`src/rtl/multicycle_controller_pkg.sv`:
```
// rtl/multicycle_controller_pkg.sv - shared opcode, funct, ALU and state encodings
//
// Purpose: constants and the FSM state type used by the multicycle MIPS
// control unit and its ALU decoder.
// Ports: none (package).
package multicycle_controller_pkg;

  // Opcodes (instr[31:26])
  localparam logic [5:0] OP_RTYPE = 6'b000000;
  localparam logic [5:0] OP_LW    = 6'b100011;
  localparam logic [5:0] OP_SW    = 6'b101011;
  localparam logic [5:0] OP_BEQ   = 6'b000100;
  localparam logic [5:0] OP_BNE   = 6'b000101;
  localparam logic [5:0] OP_ADDI  = 6'b001000;
  localparam logic [5:0] OP_J     = 6'b000010;

  // R-type funct codes (instr[5:0])
  localparam logic [5:0] FN_ADD = 6'b100000;
  localparam logic [5:0] FN_SUB = 6'b100010;
  localparam logic [5:0] FN_AND = 6'b100100;
  localparam logic [5:0] FN_OR  = 6'b100101;
  localparam logic [5:0] FN_SLT = 6'b101010;

  // Main-decoder to ALU-decoder operation class
  localparam logic [1:0] ALUOP_ADD   = 2'b00;
  localparam logic [1:0] ALUOP_SUB   = 2'b01;
  localparam logic [1:0] ALUOP_FUNCT = 2'b10;

  // ALU control codes
  localparam logic [2:0] ALU_ADD = 3'b010;
  localparam logic [2:0] ALU_SUB = 3'b110;
  localparam logic [2:0] ALU_AND = 3'b000;
  localparam logic [2:0] ALU_OR  = 3'b001;
  localparam logic [2:0] ALU_SLT = 3'b111;

  typedef enum logic [3:0] {
    S_FETCH   = 4'd0,
    S_DECODE  = 4'd1,
    S_MEMADR  = 4'd2,
    S_MEMRD   = 4'd3,
    S_MEMWB   = 4'd4,
    S_MEMWR   = 4'd5,
    S_RTYPEEX = 4'd6,
    S_RTYPEWB = 4'd7,
    S_BEQEX   = 4'd8,
    S_BNEEX   = 4'd9,
    S_ADDIEX  = 4'd10,
    S_ADDIWB  = 4'd11,
    S_JEX     = 4'd12
  } state_e;

endpackage

```
`src/rtl/multicycle_controller_alu_decoder.sv`:
```
// rtl/multicycle_controller_alu_decoder.sv - aluop/funct to ALU control decoder
//
// Purpose: purely combinational ALU decoder.
// Ports:
//   aluop      in  2  operation class from the main FSM
//   funct      in  6  instr[5:0]
//   alucontrol out 3  ALU operation select
//   bad_funct  out 1  funct not supported (only meaningful when aluop selects funct)
module alu_decoder
  import multicycle_controller_pkg::*;
(
  input  logic [1:0] aluop,
  input  logic [5:0] funct,
  output logic [2:0] alucontrol,
  output logic       bad_funct
);

  always_comb begin
    alucontrol = ALU_ADD;
    bad_funct  = 1'b0;
    case (aluop)
      ALUOP_SUB: alucontrol = ALU_SUB;
      ALUOP_FUNCT: begin
        case (funct)
          FN_ADD:  alucontrol = ALU_ADD;
          FN_SUB:  alucontrol = ALU_SUB;
          FN_AND:  alucontrol = ALU_AND;
          FN_OR:   alucontrol = ALU_OR;
          FN_SLT:  alucontrol = ALU_SLT;
          // Unsupported funct still performs an add so the datapath stays defined.
          default: bad_funct  = 1'b1;
        endcase
      end
      // aluop 00 and the unused 11 both decode as add
      default: alucontrol = ALU_ADD;
    endcase
  end

endmodule

```
`src/rtl/multicycle_controller.sv`:
```
// rtl/multicycle_controller.sv - multicycle MIPS sequencing control unit (Moore FSM)
//
// Purpose: walks each instruction through fetch/decode/execute/writeback and
// drives the datapath control inputs.
// Ports:
//   clk, reset (sync, active-low)
//   op[5:0], funct[5:0], zero          from datapath
//   pcen, pcsrc[1:0], irwrite, lord, memwrite, alusrca, alusrcb[1:0],
//   regdst, memtoreg, regwrite, alucontrol[2:0], illegal_op   to datapath
module multicycle_controller
  import multicycle_controller_pkg::*;
#(
  parameter bit ENABLE_BNE = 1'b1
) (
  input  logic       clk,
  input  logic       reset,
  input  logic [5:0] op,
  input  logic [5:0] funct,
  input  logic       zero,
  output logic       pcen,
  output logic [1:0] pcsrc,
  output logic       irwrite,
  output logic       lord,
  output logic       memwrite,
  output logic       alusrca,
  output logic [1:0] alusrcb,
  output logic       regdst,
  output logic       memtoreg,
  output logic       regwrite,
  output logic [2:0] alucontrol,
  output logic       illegal_op
);

  state_e     state_q, state_d;
  logic [1:0] aluop;
  logic       pcwrite, branch, bne;
  logic       irwrite_s, memwrite_s, regwrite_s;
  logic       bad_op, bad_funct;

  always_ff @(posedge clk) begin
    if (!reset) state_q <= S_FETCH;
    else        state_q <= state_d;
  end

  always_comb begin
    state_d    = S_FETCH;
    pcwrite    = 1'b0;
    branch     = 1'b0;
    bne        = 1'b0;
    irwrite_s  = 1'b0;
    memwrite_s = 1'b0;
    regwrite_s = 1'b0;
    lord       = 1'b0;
    alusrca    = 1'b0;
    alusrcb    = 2'b00;
    regdst     = 1'b0;
    memtoreg   = 1'b0;
    aluop      = ALUOP_ADD;
    pcsrc      = 2'b00;
    bad_op     = 1'b0;
    case (state_q)
      S_FETCH: begin
        irwrite_s = 1'b1;
        alusrcb   = 2'b01;
        pcwrite   = 1'b1;
        state_d   = S_DECODE;
      end
      S_DECODE: begin
        // Precompute the branch target into ALUOut while the opcode is decoded.
        alusrcb = 2'b11;
        case (op)
          OP_LW, OP_SW: state_d = S_MEMADR;
          OP_RTYPE:     state_d = S_RTYPEEX;
          OP_BEQ:       state_d = S_BEQEX;
          OP_BNE: begin
            if (ENABLE_BNE) state_d = S_BNEEX;
            else            bad_op  = 1'b1;
          end
          OP_ADDI:      state_d = S_ADDIEX;
          OP_J:         state_d = S_JEX;
          default:      bad_op  = 1'b1;
        endcase
      end
      S_MEMADR: begin
        alusrca = 1'b1;
        alusrcb = 2'b10;
        state_d = (op == OP_LW) ? S_MEMRD : S_MEMWR;
      end
      S_MEMRD: begin
        lord    = 1'b1;
        state_d = S_MEMWB;
      end
      S_MEMWB: begin
        memtoreg   = 1'b1;
        regwrite_s = 1'b1;
      end
      S_MEMWR: begin
        lord       = 1'b1;
        memwrite_s = 1'b1;
      end
      S_RTYPEEX: begin
        alusrca = 1'b1;
        aluop   = ALUOP_FUNCT;
        state_d = S_RTYPEWB;
      end
      S_RTYPEWB: begin
        regdst     = 1'b1;
        regwrite_s = 1'b1;
      end
      S_BEQEX: begin
        alusrca = 1'b1;
        aluop   = ALUOP_SUB;
        pcsrc   = 2'b01;
        branch  = 1'b1;
      end
      S_BNEEX: begin
        alusrca = 1'b1;
        aluop   = ALUOP_SUB;
        pcsrc   = 2'b01;
        bne     = 1'b1;
      end
      S_ADDIEX: begin
        alusrca = 1'b1;
        alusrcb = 2'b10;
        state_d = S_ADDIWB;
      end
      S_ADDIWB: regwrite_s = 1'b1;
      S_JEX: begin
        pcsrc   = 2'b10;
        pcwrite = 1'b1;
      end
      default: state_d = S_FETCH;
    endcase
  end

  alu_decoder u_alu_decoder (
    .aluop      (aluop),
    .funct      (funct),
    .alucontrol (alucontrol),
    .bad_funct  (bad_funct)
  );

  // Every write-type enable is masked while reset is low so an abandoned
  // instruction cannot commit anything in the reset cycle.
  assign pcen       = reset & (pcwrite | (branch & zero) | (bne & ~zero));
  assign irwrite    = reset & irwrite_s;
  assign memwrite   = reset & memwrite_s;
  assign regwrite   = reset & regwrite_s;
  assign illegal_op = reset & (bad_op | (bad_funct & (state_q == S_RTYPEEX)));

endmodule

```
`config.mk`:
```
export PLATFORM = asap7
export DESIGN_NAME = multicycle_controller
export DESIGN_NICKNAME = d
export VERILOG_FILES = /design/src/rtl/multicycle_controller_pkg.sv /design/src/rtl/multicycle_controller_alu_decoder.sv /design/src/rtl/multicycle_controller.sv
export SDC_FILE = /design/constraint.sdc
export NUM_CORES = 1
export LEC_CHECK = 0
export ABC_AREA = 1
export BUFFER_PORTS_ARGS = -buffer_cell BUFx4_ASAP7_75t_R
export CAP_MARGIN = 20
export CORE_ASPECT_RATIO = 0.9
export CORE_UTILIZATION = 42
export CORNER = TC
export DETAILED_ROUTE_END_ITERATION = 6
export GPL_ROUTABILITY_DRIVEN = 0
export MAX_ROUTING_LAYER = M5
export PLACE_DENSITY = 0.82
export RECOVER_POWER = 100
export SYNTH_ARGS = -nofsm -noshare
export SYNTH_HDL_FRONTEND = slang
export SYNTH_SLANG_ARGS = --single-unit
```
`constraint.sdc`:
```
# times in ps, capacitances in fF
create_clock -name clk -period 220 [get_ports clk]
set_input_delay 11 -clock clk [delete_from_list [all_inputs] [get_ports clk]]
set_output_delay 11 -clock clk [all_outputs]
set_load 1 [all_outputs]
```
**Yosys cells after proc, flatten, opt, wreduce, memory -nomap -nowiden**

Cells that the tools add are included.

- Bits in registers: 4
- Bits in latches: 0
- Memory bits (writable): 0
- Bits in read-only memories: 0
- Bits of input ports: 15
- Output and inout bits: 16
- Memories: 0

- $add $sub $neg: 0
- Multipliers: 0
- Div/mod/pow operators: 0
- Magnitude comparators: 0
- Eq/ne operators: 25
- Shift-type cells: 0
- Muxes and demuxes: 22
- Bitwise gates (word level): 12
- Reductions and logical operators: 11

Operators by type and width:

| cell | count |
|---|---|
| 4-bit case mux with 6 select lines | 2 |
| 6-bit equality test, second input constant | 7 |
| 4-bit equality test, second input constant | 5 |
| 4-bit by 3-bit equality test with 1-bit output, second input constant | 4 |
| 1-bit two-way mux | 14 |
| 6-bit by 3-bit equality test with 1-bit output, second input constant | 2 |
| 3-bit case mux with 4 select lines | 1 |
| 2-bit OR reduction | 5 |
| 5-bit OR reduction | 2 |
| 1-bit bitwise AND | 8 |
| 4-bit by 2-bit equality test with 1-bit output, second input constant | 2 |
| 2-bit case mux with 2 select lines | 2 |
| 7-bit OR reduction | 1 |
| 6-bit by 2-bit equality test with 1-bit output, second input constant | 1 |
| 6-bit by 4-bit equality test with 1-bit output, second input constant | 1 |
| 6-bit zero test | 1 |
| 2-bit case mux with 3 select lines | 1 |
| 3-bit case mux with 2 select lines | 1 |
| 4-bit by 1-bit equality test with 1-bit output, second input constant | 1 |
| 4-bit zero test | 1 |
| 3-bit two-way mux | 1 |
| 1-bit bitwise OR | 3 |
| 3-bit OR reduction | 1 |
| 2-bit by 1-bit equality test with 1-bit output, second input constant | 1 |
| 2 further kinds | 2 |

**Longest topological paths before layout**

Gate-level depths: netlist of the first run.

- Depth after elaboration: 8
- Mapped depth: 7
- Mapped depth without buffers: 6

**Cells and area by module**

From an unflattened synthesis of the first run, not the netlist that was laid out.

- Cell total of the unflattened synthesis: 111
- Area, all modules: 11.839 um^2

By module, submodules not included:

| module | times used | cells each | area an instance (um^2) |
|---|---|---|---|
| multicycle_controller | 1 | 82 | 8.908 |
| alu_decoder | 1 | 29 | 2.931 |

**Worst setup path before layout of the first run**

OpenSTA, ideal clock, no wires.

- Path type: reg2reg
- Start: register state_q[0]
- End: register state_q[0]
- Data arrival time: 173.3 ps
- Required time: 199.1 ps
- Path slack: 25.8 ps
- Stages on the path, launching flop included: 6
- Path buffers: 0
- Period minus slack after synthesis: 194.2 ps
- Cells stage by stage: DFFHQNx1 -> INVx2 -> NOR2x2 -> NAND2x1 -> AO21x2 -> AOI21x1

- Longest elaborated chain between the ends: 2

Ends and longest elaborated chain:

| item | RTL line | source |
|---|---|---|
| start: declaration | multicycle_controller.sv:34 | `state_e state_q, state_d;` |
| start signal: assignment | multicycle_controller.sv:42 | `else state_q <= state_d;` |
| 4-bit equality test, or another cell as far along | multicycle_controller.sv:61 | `case (state_q)` |
| 4-bit case mux with 6 select lines (*) | multicycle_controller.sv:61 |  |

Every way passes the cells marked *; elsewhere a longest branch is shown, timed or not.
A chain may end at the register's enable or synchronous reset.

**Worst setup path after layout of the first run**

- Start: register state_q[3]
- End: output port regwrite

- Longest elaborated chain between the ends: 4

Ends and longest elaborated chain:

| item | RTL line | source |
|---|---|---|
| 4-bit equality test or 4-bit by 3-bit equality test with 1-bit output (tied branches) | multicycle_controller.sv:61 |  |
| 3-bit OR reduction (no line) (*) | -- |  |
| 1-bit two-way mux (*) | multicycle_controller.sv:61 |  |
| 1-bit bitwise AND (*) | multicycle_controller.sv:148 | `assign regwrite = reset & regwrite_s;` |
| end: declaration | multicycle_controller.sv:29 | `output logic regwrite,` |

Marks and branches as above.

==> impl_metrics.tcl, run 1 <==
set metrics [dict create \
    status "complete, but fails checks" \
    failed_checks "negative setup slack" \
    synth-seq-cells 4 \
    grt_max_degree 7 \
    ant_nets 0 \
    place_worst_setup_slack_ps 1.58 \
    min_path_type "in -> reg" \
    dieWidth_um 7.20 \
    p_leak_nw 20.1 \
    largest_register_ffs 4 \
    powerDensity_nw_per_um2 5220 \
    cts.sinks 4 \
    core_area_um2 23.5 \
    top_regs "state_q x4" \
    reg2regPathDepth 6 \
    vias 955 \
    switchingPower_w 0.0000300 \
    syn_area_per_cell_um2 0.0994 \
    drtPass1Iterations 2 \
    dieArea_um2 48.1 \
    synth_cell_types 23 \
    swShare 0.337 \
    period_needed_ps 236 \
    cp_max_fo 4 \
    min_period_over_period 1.07 \
    portBuffers 30 \
    drive_above_1_share 0.523 \
    comb_power_share 0.498 \
    path_clk_slew_ps 9 \
    wirelength_um 247 \
    layout_common_cells "BUFx4 (22), INVx1 (15), NOR2x1 (13), NAND2x1 (12)" \
    cp-end-kind "output pin" \
    cts_tree "done" \
    final_util 0.723 \
    crit_chain "INVx3 > NOR2x2 > BUFx6f > AND3x2 > OA21x2 > BUFx4" \
    drtIter0Drc 17 \
    regMostFlops "state_q" \
    cts_made_buffers 3 \
    fmax_ghz 4.24 \
    finalSetupViolations 8 \
    grt_pass1_wl_um 414 \
    tns_ps -75.5 \
    cts_htree_levels 1 \
    clk_latency_ps 33 \
    hpwl_um 197 \
    worst-slew-pin-transition_ps 52.2 \
    nNetsFinal 168 \
    ios 31 \
    start_kind "flip-flop" \
    critPathMaxStageDelay_ps 68 \
    synth-seq-area-share 0.114 \
    clkPwrFrac 0.237 \
    drv_cap 0 \
    grt_overflow 0 \
    drv_slew 0 \
    vias_per_cell 5.16 \
    whs_path_depth 4 \
    gr-usage-all-layers 0.0857 \
    slowest_stage "DFFHQNx1" \
    timing.hold.ws_ps 21.7 \
    yosys_warnings 1 \
    area_growth_pct 66.4 \
    die_y_um 6.68 \
    worstPathArrival_ps 225 \
    internal_power_w 0.0000590 \
    grt_pass1_vias 1002 \
    power_w 0.0000890 \
    slew_headroom 0.837 \
    rows 17 \
    cts_root_buf "BUFx2" \
    path_class "reg -> out" \
    cts_buffer_depth 2 \
    layout_commonest_cell "BUFx4" \
    fin_ws_ps -16.1 \
    synth_nets 118 \
    routedWlPerCell_um 1.34 \
    start_util 0.435 \
    seq_power_share 0.265 \
    syn_inst 103 \
    netlist_area_um2 10.2 \
    rsz0062_at_grt "true" \
    peakVddDrop_mv 3.36 \
    drc 0 \
    fin_skew_ps 1.35 \
    hold_violations 0 \
    n_antenna_cell 0 \
    cp.required_ps 209 \
]
==> metrics by stage <==
stage                     instance area, um^2  std cells
final                                    17.0        185
after global routing                     17.0        185
after CTS                                16.2        181
after detailed placement                 14.5        170
after global placement                   14.5        170
after floorplan                          10.2        103
==> power by group through the flow <==
stage                      clock, W  combinational, W  sequential, W
after floorplan                   0         0.0000209      0.0000245
after global placement            0         0.0000367      0.0000238
after detailed placement          0         0.0000373      0.0000239
after CTS                 0.0000212         0.0000410      0.0000234
after global routing      0.0000222         0.0000465      0.0000236
final                     0.0000211         0.0000443      0.0000236
==> cells by family after synthesis <==
logic type,Yosys count,share of synthesized area
DFF,4,0.114
buffers and inverters,23,0.123
AOI/OAI and AO/OA,20,0.222
and+or+nand+nor,56,0.541
==> critical path: cells and delay by family (launching register included) <==
family	cells	cell delay, ps
AND/OR/NAND/NOR	2	43
flip-flops	1	68
AO/OA/AOI/OAI	1	22
buffers and inverters	3	59
==> final timing paths <==
path / start / to / slack (ps)
worst max register to register: state_q[3]$_SDFF_PN0_ / state_q[2]$_SDFF_PN0_ / 12
worst min register to register: state_q[0]$_SDFF_PN0_ / state_q[3]$_SDFF_PN0_ / 86
worst min-delay path: op[3] / state_q[1]$_SDFF_PN0_ / 22
worst max-delay path: state_q[3]$_SDFF_PN0_ / regwrite / -16
==> synth_stat cells <==
library cell	instances	area share
NAND2x1	14	0.12
INVx3	2	0.014
NOR3x1	2	0.031
BUFx6f	1	0.014
OAI21x1	3	0.034
AND3x2	1	0.010
NOR2x2	2	0.028
AOI21x1	10	0.11
AND3x1	10	0.085
NOR2x1	15	0.13
NAND2x2	1	0.014
OA21x2	3	0.030
OR4x1	2	0.020
AND2x4	1	0.014
AND2x2	5	0.043
AO21x2	1	0.010
INVx1	16	0.068
INVx4	1	0.0085
INVx2	3	0.017
NAND3x1	3	0.047
AO21x1	1	0.0085
DFFHQNx1	4	0.11
AO22x1	2	0.026
==> repair_timing <==
action,in CTS,in global routing
gates resized for setup,20,11
hold buffers,0,0
setup buffers,8,4
setup endpoints to repair,11,12
pin swaps,5,10
==> routing by layer <==
layer	part of all wire	GRT usage	up-vias	routed length, um
M3	0.54	0.159	51	134
M7	0	-	-	0
M5	0.020	0.0129	0	5
M4	0.073	0.0141	11	18
M6	0	-	0	0
M2	0.35	0.127	469	87
M1	-	-	424	-
==> cell type report <==
cell class	count	area [um^2]
Tap cell	34	0.991
Multi-Input combinational cell	76	8.41
Timing Repair Buffer	46	5.04
Sequential cell	4	1.20
Inverter	22	1.17
Fill cell	112	6.52
Clock buffer	3	0.219
Power figures use the tool's default switching activity.
==> inputs of run 2 (changes only) <==
Settings changed: CELL_PAD_IN_SITES_DETAIL_PLACEMENT from default to 1, CELL_PAD_IN_SITES_GLOBAL_PLACEMENT from default to 1, CORE_UTILIZATION 42 to 35, PLACE_DENSITY 0.82 to 0.91.
==> run 2 against run 1 <==
Compared with the run above: the run still ends with negative setup slack unresolved; sequential cell count stayed put; routed wire length is 20% higher; register-to-register slack about the same; critical path type unchanged; highest routed layer unchanged.
==> impl_metrics.tcl, run 2 (synthesis results as in run 1) <==
set metrics [dict create \
    clk_latency_ps 33 \
    n_antenna_cell 0 \
    largest_register_ffs 4 \
    rsz0062_at_grt "true" \
    slew_headroom 0.842 \
    whs_path_depth 4 \
    wirelength_um 297 \
    place_area_um2 14.6 \
    vias 1008 \
    die_y_um 7.13 \
    seq_power_share 0.263 \
    cts_root_buf "BUFx2" \
    worst-r2r-setup-slack_ps 12 \
    nNetsFinal 167 \
    grt_max_degree 9 \
    regMostFlops "state_q" \
    grt_overflow 0 \
    routedWlPerCell_um 1.60 \
    place_worst_setup_slack_ps 13.4 \
    crit_chain "INVx3 > NOR2x2 > BUFx6f > AND3x4 > OA21x2 > BUFx6f" \
    slowest_stage "DFFHQNx1" \
    area_growth_pct 64.5 \
    grt_pass1_wl_um 495 \
    switchingPower_w 0.0000308 \
    reg2regPathDepth 6 \
    path_clk_slew_ps 9 \
    cts_buffer_depth 2 \
    portBuffers 30 \
    start_util 0.371 \
    path_class "reg -> out" \
    cp_top_family "flip-flops" \
    cts_htree_levels 1 \
    cp-end-kind "output pin" \
    drive_above_1_share 0.500 \
    peakVddDrop_mv 3.15 \
    clkPwrFrac 0.243 \
    p_leak_nw 19.2 \
    ios 31 \
    drv_cap 0 \
    fin_skew_ps 1.30 \
    dieWidth_um 7.70 \
    fmax_ghz 4.30 \
    worstPathArrival_ps 222 \
    fin_ws_ps -12.8 \
    grt_pass1_vias 1071 \
    seq_area_um2 1.17 \
    tns_ps -42.5 \
    start_kind "flip-flop" \
    hold_violations 0 \
    drtPass1Iterations 4 \
    drc 0 \
    drv_slew 0 \
    status "complete, but fails checks" \
    cp_max_fo 6 \
    fin_area_um2 16.8 \
    period_needed_ps 233 \
    comb_power_share 0.493 \
    crit_top_cell "BUFx6f" \
    ant_nets 0 \
    fin_cells 186 \
    layout_common_cells "BUFx4 (22), INVx1 (15), NOR2x1 (13), NAND2x1 (12), BUFx3 (12)" \
    layout_commonest_cell "BUFx4" \
    rows 18 \
    cts_made_buffers 3 \
    dieArea_um2 54.9 \
    min_path_type "in -> reg" \
    path_buf_inv 3 \
    core_area_um2 27.6 \
    cp.required_ps 209 \
    internal_power_w 0.0000575 \
    cts.sinks 4 \
    top_regs "state_q x4" \
    min_period_over_period 1.06 \
    vias_per_cell 5.42 \
    drtIter0Drc 4 \
    critPathMaxStageDelay_ps 66 \
    swShare 0.349 \
    hpwl_um 221 \
    powerDensity_nw_per_um2 5240 \
    final_util 0.611 \
    cts_tree "done" \
    finalSetupViolations 8 \
    worst-slew-pin-transition_ps 50.6 \
    place_inst 172 \
    cts_hold_buf 0 \
    cp_num_cells 6 \
    failed_checks "negative setup slack" \
    multi_input_area_um2 8.50 \
    final.fill_count 238 \
    gr-usage-all-layers 0.0906 \
]
## run 2: cell count changes in the layout (fill, tap and decap cells not counted), sizes merged
cell / delta
BUF: -1
## run 2: path summary, 6_finish.rpt
path | startpoint | endpoint
setup / recovery | state_q[3]$_SDFF_PN0_ | regwrite
setup reg to reg | state_q[3]$_SDFF_PN0_ | state_q[0]$_SDFF_PN0_
hold reg to reg | state_q[0]$_SDFF_PN0_ | state_q[3]$_SDFF_PN0_
hold / removal | op[3] | state_q[1]$_SDFF_PN0_
## run 2: worst reg2reg max path, stage by stage (launching register included)
cell and delay (ps):
DFFHQNx1 68, INVx3 17, BUFx6f 23, NAND2x2 14, NAND2x1 17, AO21x2 37, AOI21x1 18
## run 2: layout make-up
cell class,instances,area share
Timing Repair Buffer,45,0.282
Sequential cell,4,0.0693
Inverter,22,0.0684
Clock buffer,3,0.0130
Multi-Input combinational cell,76,0.505
Tap cell,36,0.0623
## run 2: metrics by stage
step / total power (W) / hold WS [ps]
6_report: 0.0000883 / 23.7
5_1_grt: 0.0000912 / 24.9
4_1_cts: 0.0000877 / 24.5
3_5_place_dp: 0.0000615 / 60.5
3_3_place_gp: 0.0000607 / 60.6
2_1_floorplan: 0.0000454 / 28.5
## run 2: power by group through the flow
stage          Sequential (W)  Clock (W)  Combinational [W]
2_1_floorplan       0.0000245          0          0.0000209
3_3_place_gp        0.0000237          0          0.0000370
3_5_place_dp        0.0000237          0          0.0000377
4_1_cts             0.0000233  0.0000214          0.0000431
5_1_grt             0.0000233  0.0000225          0.0000454
6_report            0.0000232  0.0000215          0.0000436
## run 2: what timing repair did
action / 4_1_cts / 5_1_grt
endpoints found under the hold margin: 0 / 0
pin swaps: 7 / 4
setup buffers: 10 / 1
resized for setup: 26 / 4
endpoints found under the setup margin: 10 / 11
## run 2: per-layer routing
metal / GRT usage / wire [um]
M4: 0.0189 / 22
M3: 0.170 / 162
M7: - / 0
M2: 0.127 / 106
M6: - / 0
M5: 0.0149 / 7
==> inputs of run 3 (changes only) <==
Settings changed: CORE_UTILIZATION 35 to 38, PLACE_DENSITY 0.91 to 0.95.
Clock period 220 ps to 285 ps, I/O delays scaled along.
==> run 3 against run 2 <==
Compared with the run above: first-iteration DRC count grew to 3.8 times the previous value; the run now ends clean; worst hold slack gained 0.54 ps; sequential share of layout area grew 1.2 points; via count shrank 12%; highest routed layer unchanged; non-clock buffer count shrank 15.
==> impl_metrics.tcl, run 3 (synthesis results as in run 1) <==
set metrics [dict create \
    fin_cells 169 \
    grt_max_degree 9 \
    tns_ps 0 \
    portBuffers 30 \
    cts-resized-gates 0 \
    finalSetupViolations 0 \
    cts_setup_buffers 0 \
    min_period_over_period 0.948 \
    status "finished, final reports clean" \
    rows 17 \
    ant_nets 0 \
    min_path_type "in -> reg" \
    core_area_um2 24.8 \
    worstPathArrival_ps 256 \
    n_antenna_cell 0 \
    cts_root_buf "BUFx2" \
    worst-slew-pin-transition_ps 92.3 \
    path_class "reg -> out" \
    swShare 0.348 \
    route.m3.wl_um 109 \
    path_clk_slew_ps 10 \
    switchingPower_w 0.0000217 \
    hold_violations 0 \
    place_inst 166 \
    grt_overflow 0 \
    routedWlPerCell_um 1.35 \
    top_regs "state_q x4" \
    fin_area_um2 14.3 \
    cp_max_fo 8 \
    gr-usage-all-layers 0.0742 \
    wl_m4_um 15 \
    fin_skew_ps 1.55 \
    start_util 0.413 \
    drive_above_1_share 0.370 \
    period_needed_ps 270 \
    whs_path_depth 4 \
    vias 892 \
    largest_register_ffs 4 \
    hpwl_um 210 \
    path_buf_inv 3 \
    p_leak_nw 14.1 \
    seq_power_share 0.299 \
    area_growth_pct 39.5 \
    rsz0062_at_grt "false" \
    hold_end "state_q[1]$_SDFF_PN0_" \
    cts_htree_levels 1 \
    drv_slew 0 \
    drv_cap 0 \
    cts_made_buffers 3 \
    comb_power_share 0.432 \
    start_kind "flip-flop" \
    regMostFlops "state_q" \
    wl_m2_um 90 \
    drc 0 \
    crit_chain "INVx4 > NOR2x1 > NAND2x2 > INVx2 > AO21x1 > BUFx4" \
    grt_pass1_vias 930 \
    grt_pass1_wl_um 401 \
    ios 31 \
    cp_top_family "flip-flops" \
    dieArea_um2 51.7 \
    nNetsFinal 152 \
    vias_per_cell 5.28 \
    internal_power_w 0.0000407 \
    powerDensity_nw_per_um2 4380 \
    regToRegStartpoint "state_q[1]$_SDFF_PN0_" \
    fmax_ghz 3.70 \
    die_y_um 6.92 \
    cts_tree "done" \
    worst-r2r-setup-slack_ps 65 \
    drtIter0Drc 15 \
    clkPwrFrac 0.269 \
    dieWidth_um 7.47 \
    startpoint "state_q[1]$_SDFF_PN0_" \
    layout_common_cells "BUFx4 (30), INVx1 (17), NOR2x1 (16), NAND2x1 (14)" \
    reg2regPathDepth 5 \
    peakVddDrop_mv 2.05 \
    r2r_end "state_q[0]$_SDFF_PN0_" \
    drtPass1Iterations 2 \
    cp-end-kind "output pin" \
    cp.required_ps 271 \
    timing.hold.ws_ps 24.3 \
    slowest_stage "DFFHQNx1" \
    place_area_um2 14.1 \
    wirelength_um 228 \
    cts.sinks 4 \
    critPathMaxStageDelay_ps 85 \
    cts_buffer_depth 2 \
    layout_commonest_cell "BUFx4" \
    slew_headroom 0.712 \
    hp-start "op[3]" \
    cts_hold_buf 0 \
    clk_latency_ps 34 \
]
## run 3: layout make-up
class,count,area [um^2]
Tap cell,34,0.991
Multi-Input combinational cell,76,7.74
Timing Repair Buffer,30,3.06
Clock buffer,3,0.219
Sequential cell,4,1.17
Fill cell,219,10.5
Inverter,22,1.09
## run 3: how the worst max path moves through the flow
stage | slack [ps] | endpoint | cells past startpoint
finish | 15 | alusrcb[1] | 6
global route | 4 | alusrcb[1] | 6
floorplan | 91 | state_q[0]$_SDFF_PN0_ | 5
CTS | 15 | illegal_op | 5
global placement | 57 | illegal_op | 5
detailed placement | 54 | illegal_op | 5
## run 3: per-layer routing
metal,track usage,share of wire,vias up
M1,-,-,392
M2,0.121,0.39,448
M3,0.116,0.48,41
M4,0.0149,0.066,11
M5,0.0258,0.053,0
M6,-,0,0
M7,-,0,-
## run 3: through the flow
stage | worst slack, ps | util | total power (W)
after detailed placement | 53.6 | 0.571 | 0.0000467
after global routing | 4.23 | 0.576 | 0.0000645
after floorplan | 90.8 | - | 0.0000350
after global placement | 57.5 | 0.571 | 0.0000462
final | 14.9 | 0.576 | 0.0000625
after CTS | 15.0 | 0.579 | 0.0000633
## run 3: power groups by stage
stage,combinational (W),clock [W],sequential [W]
detailed placement,0.0000275,0,0.0000192
global placement,0.0000270,0,0.0000191
global route,0.0000283,0.0000175,0.0000187
CTS,0.0000276,0.0000169,0.0000188
finish,0.0000270,0.0000168,0.0000187
floorplan,0.0000161,0,0.0000189
## run 3: worst reg2reg max path, stage by stage, from the launching register on
cell and delay [ps]:
DFFHQNx1 88, INVx4 14, NOR2x1 26, NAND2x2 22, OR4x1 41, AOI21x1 14
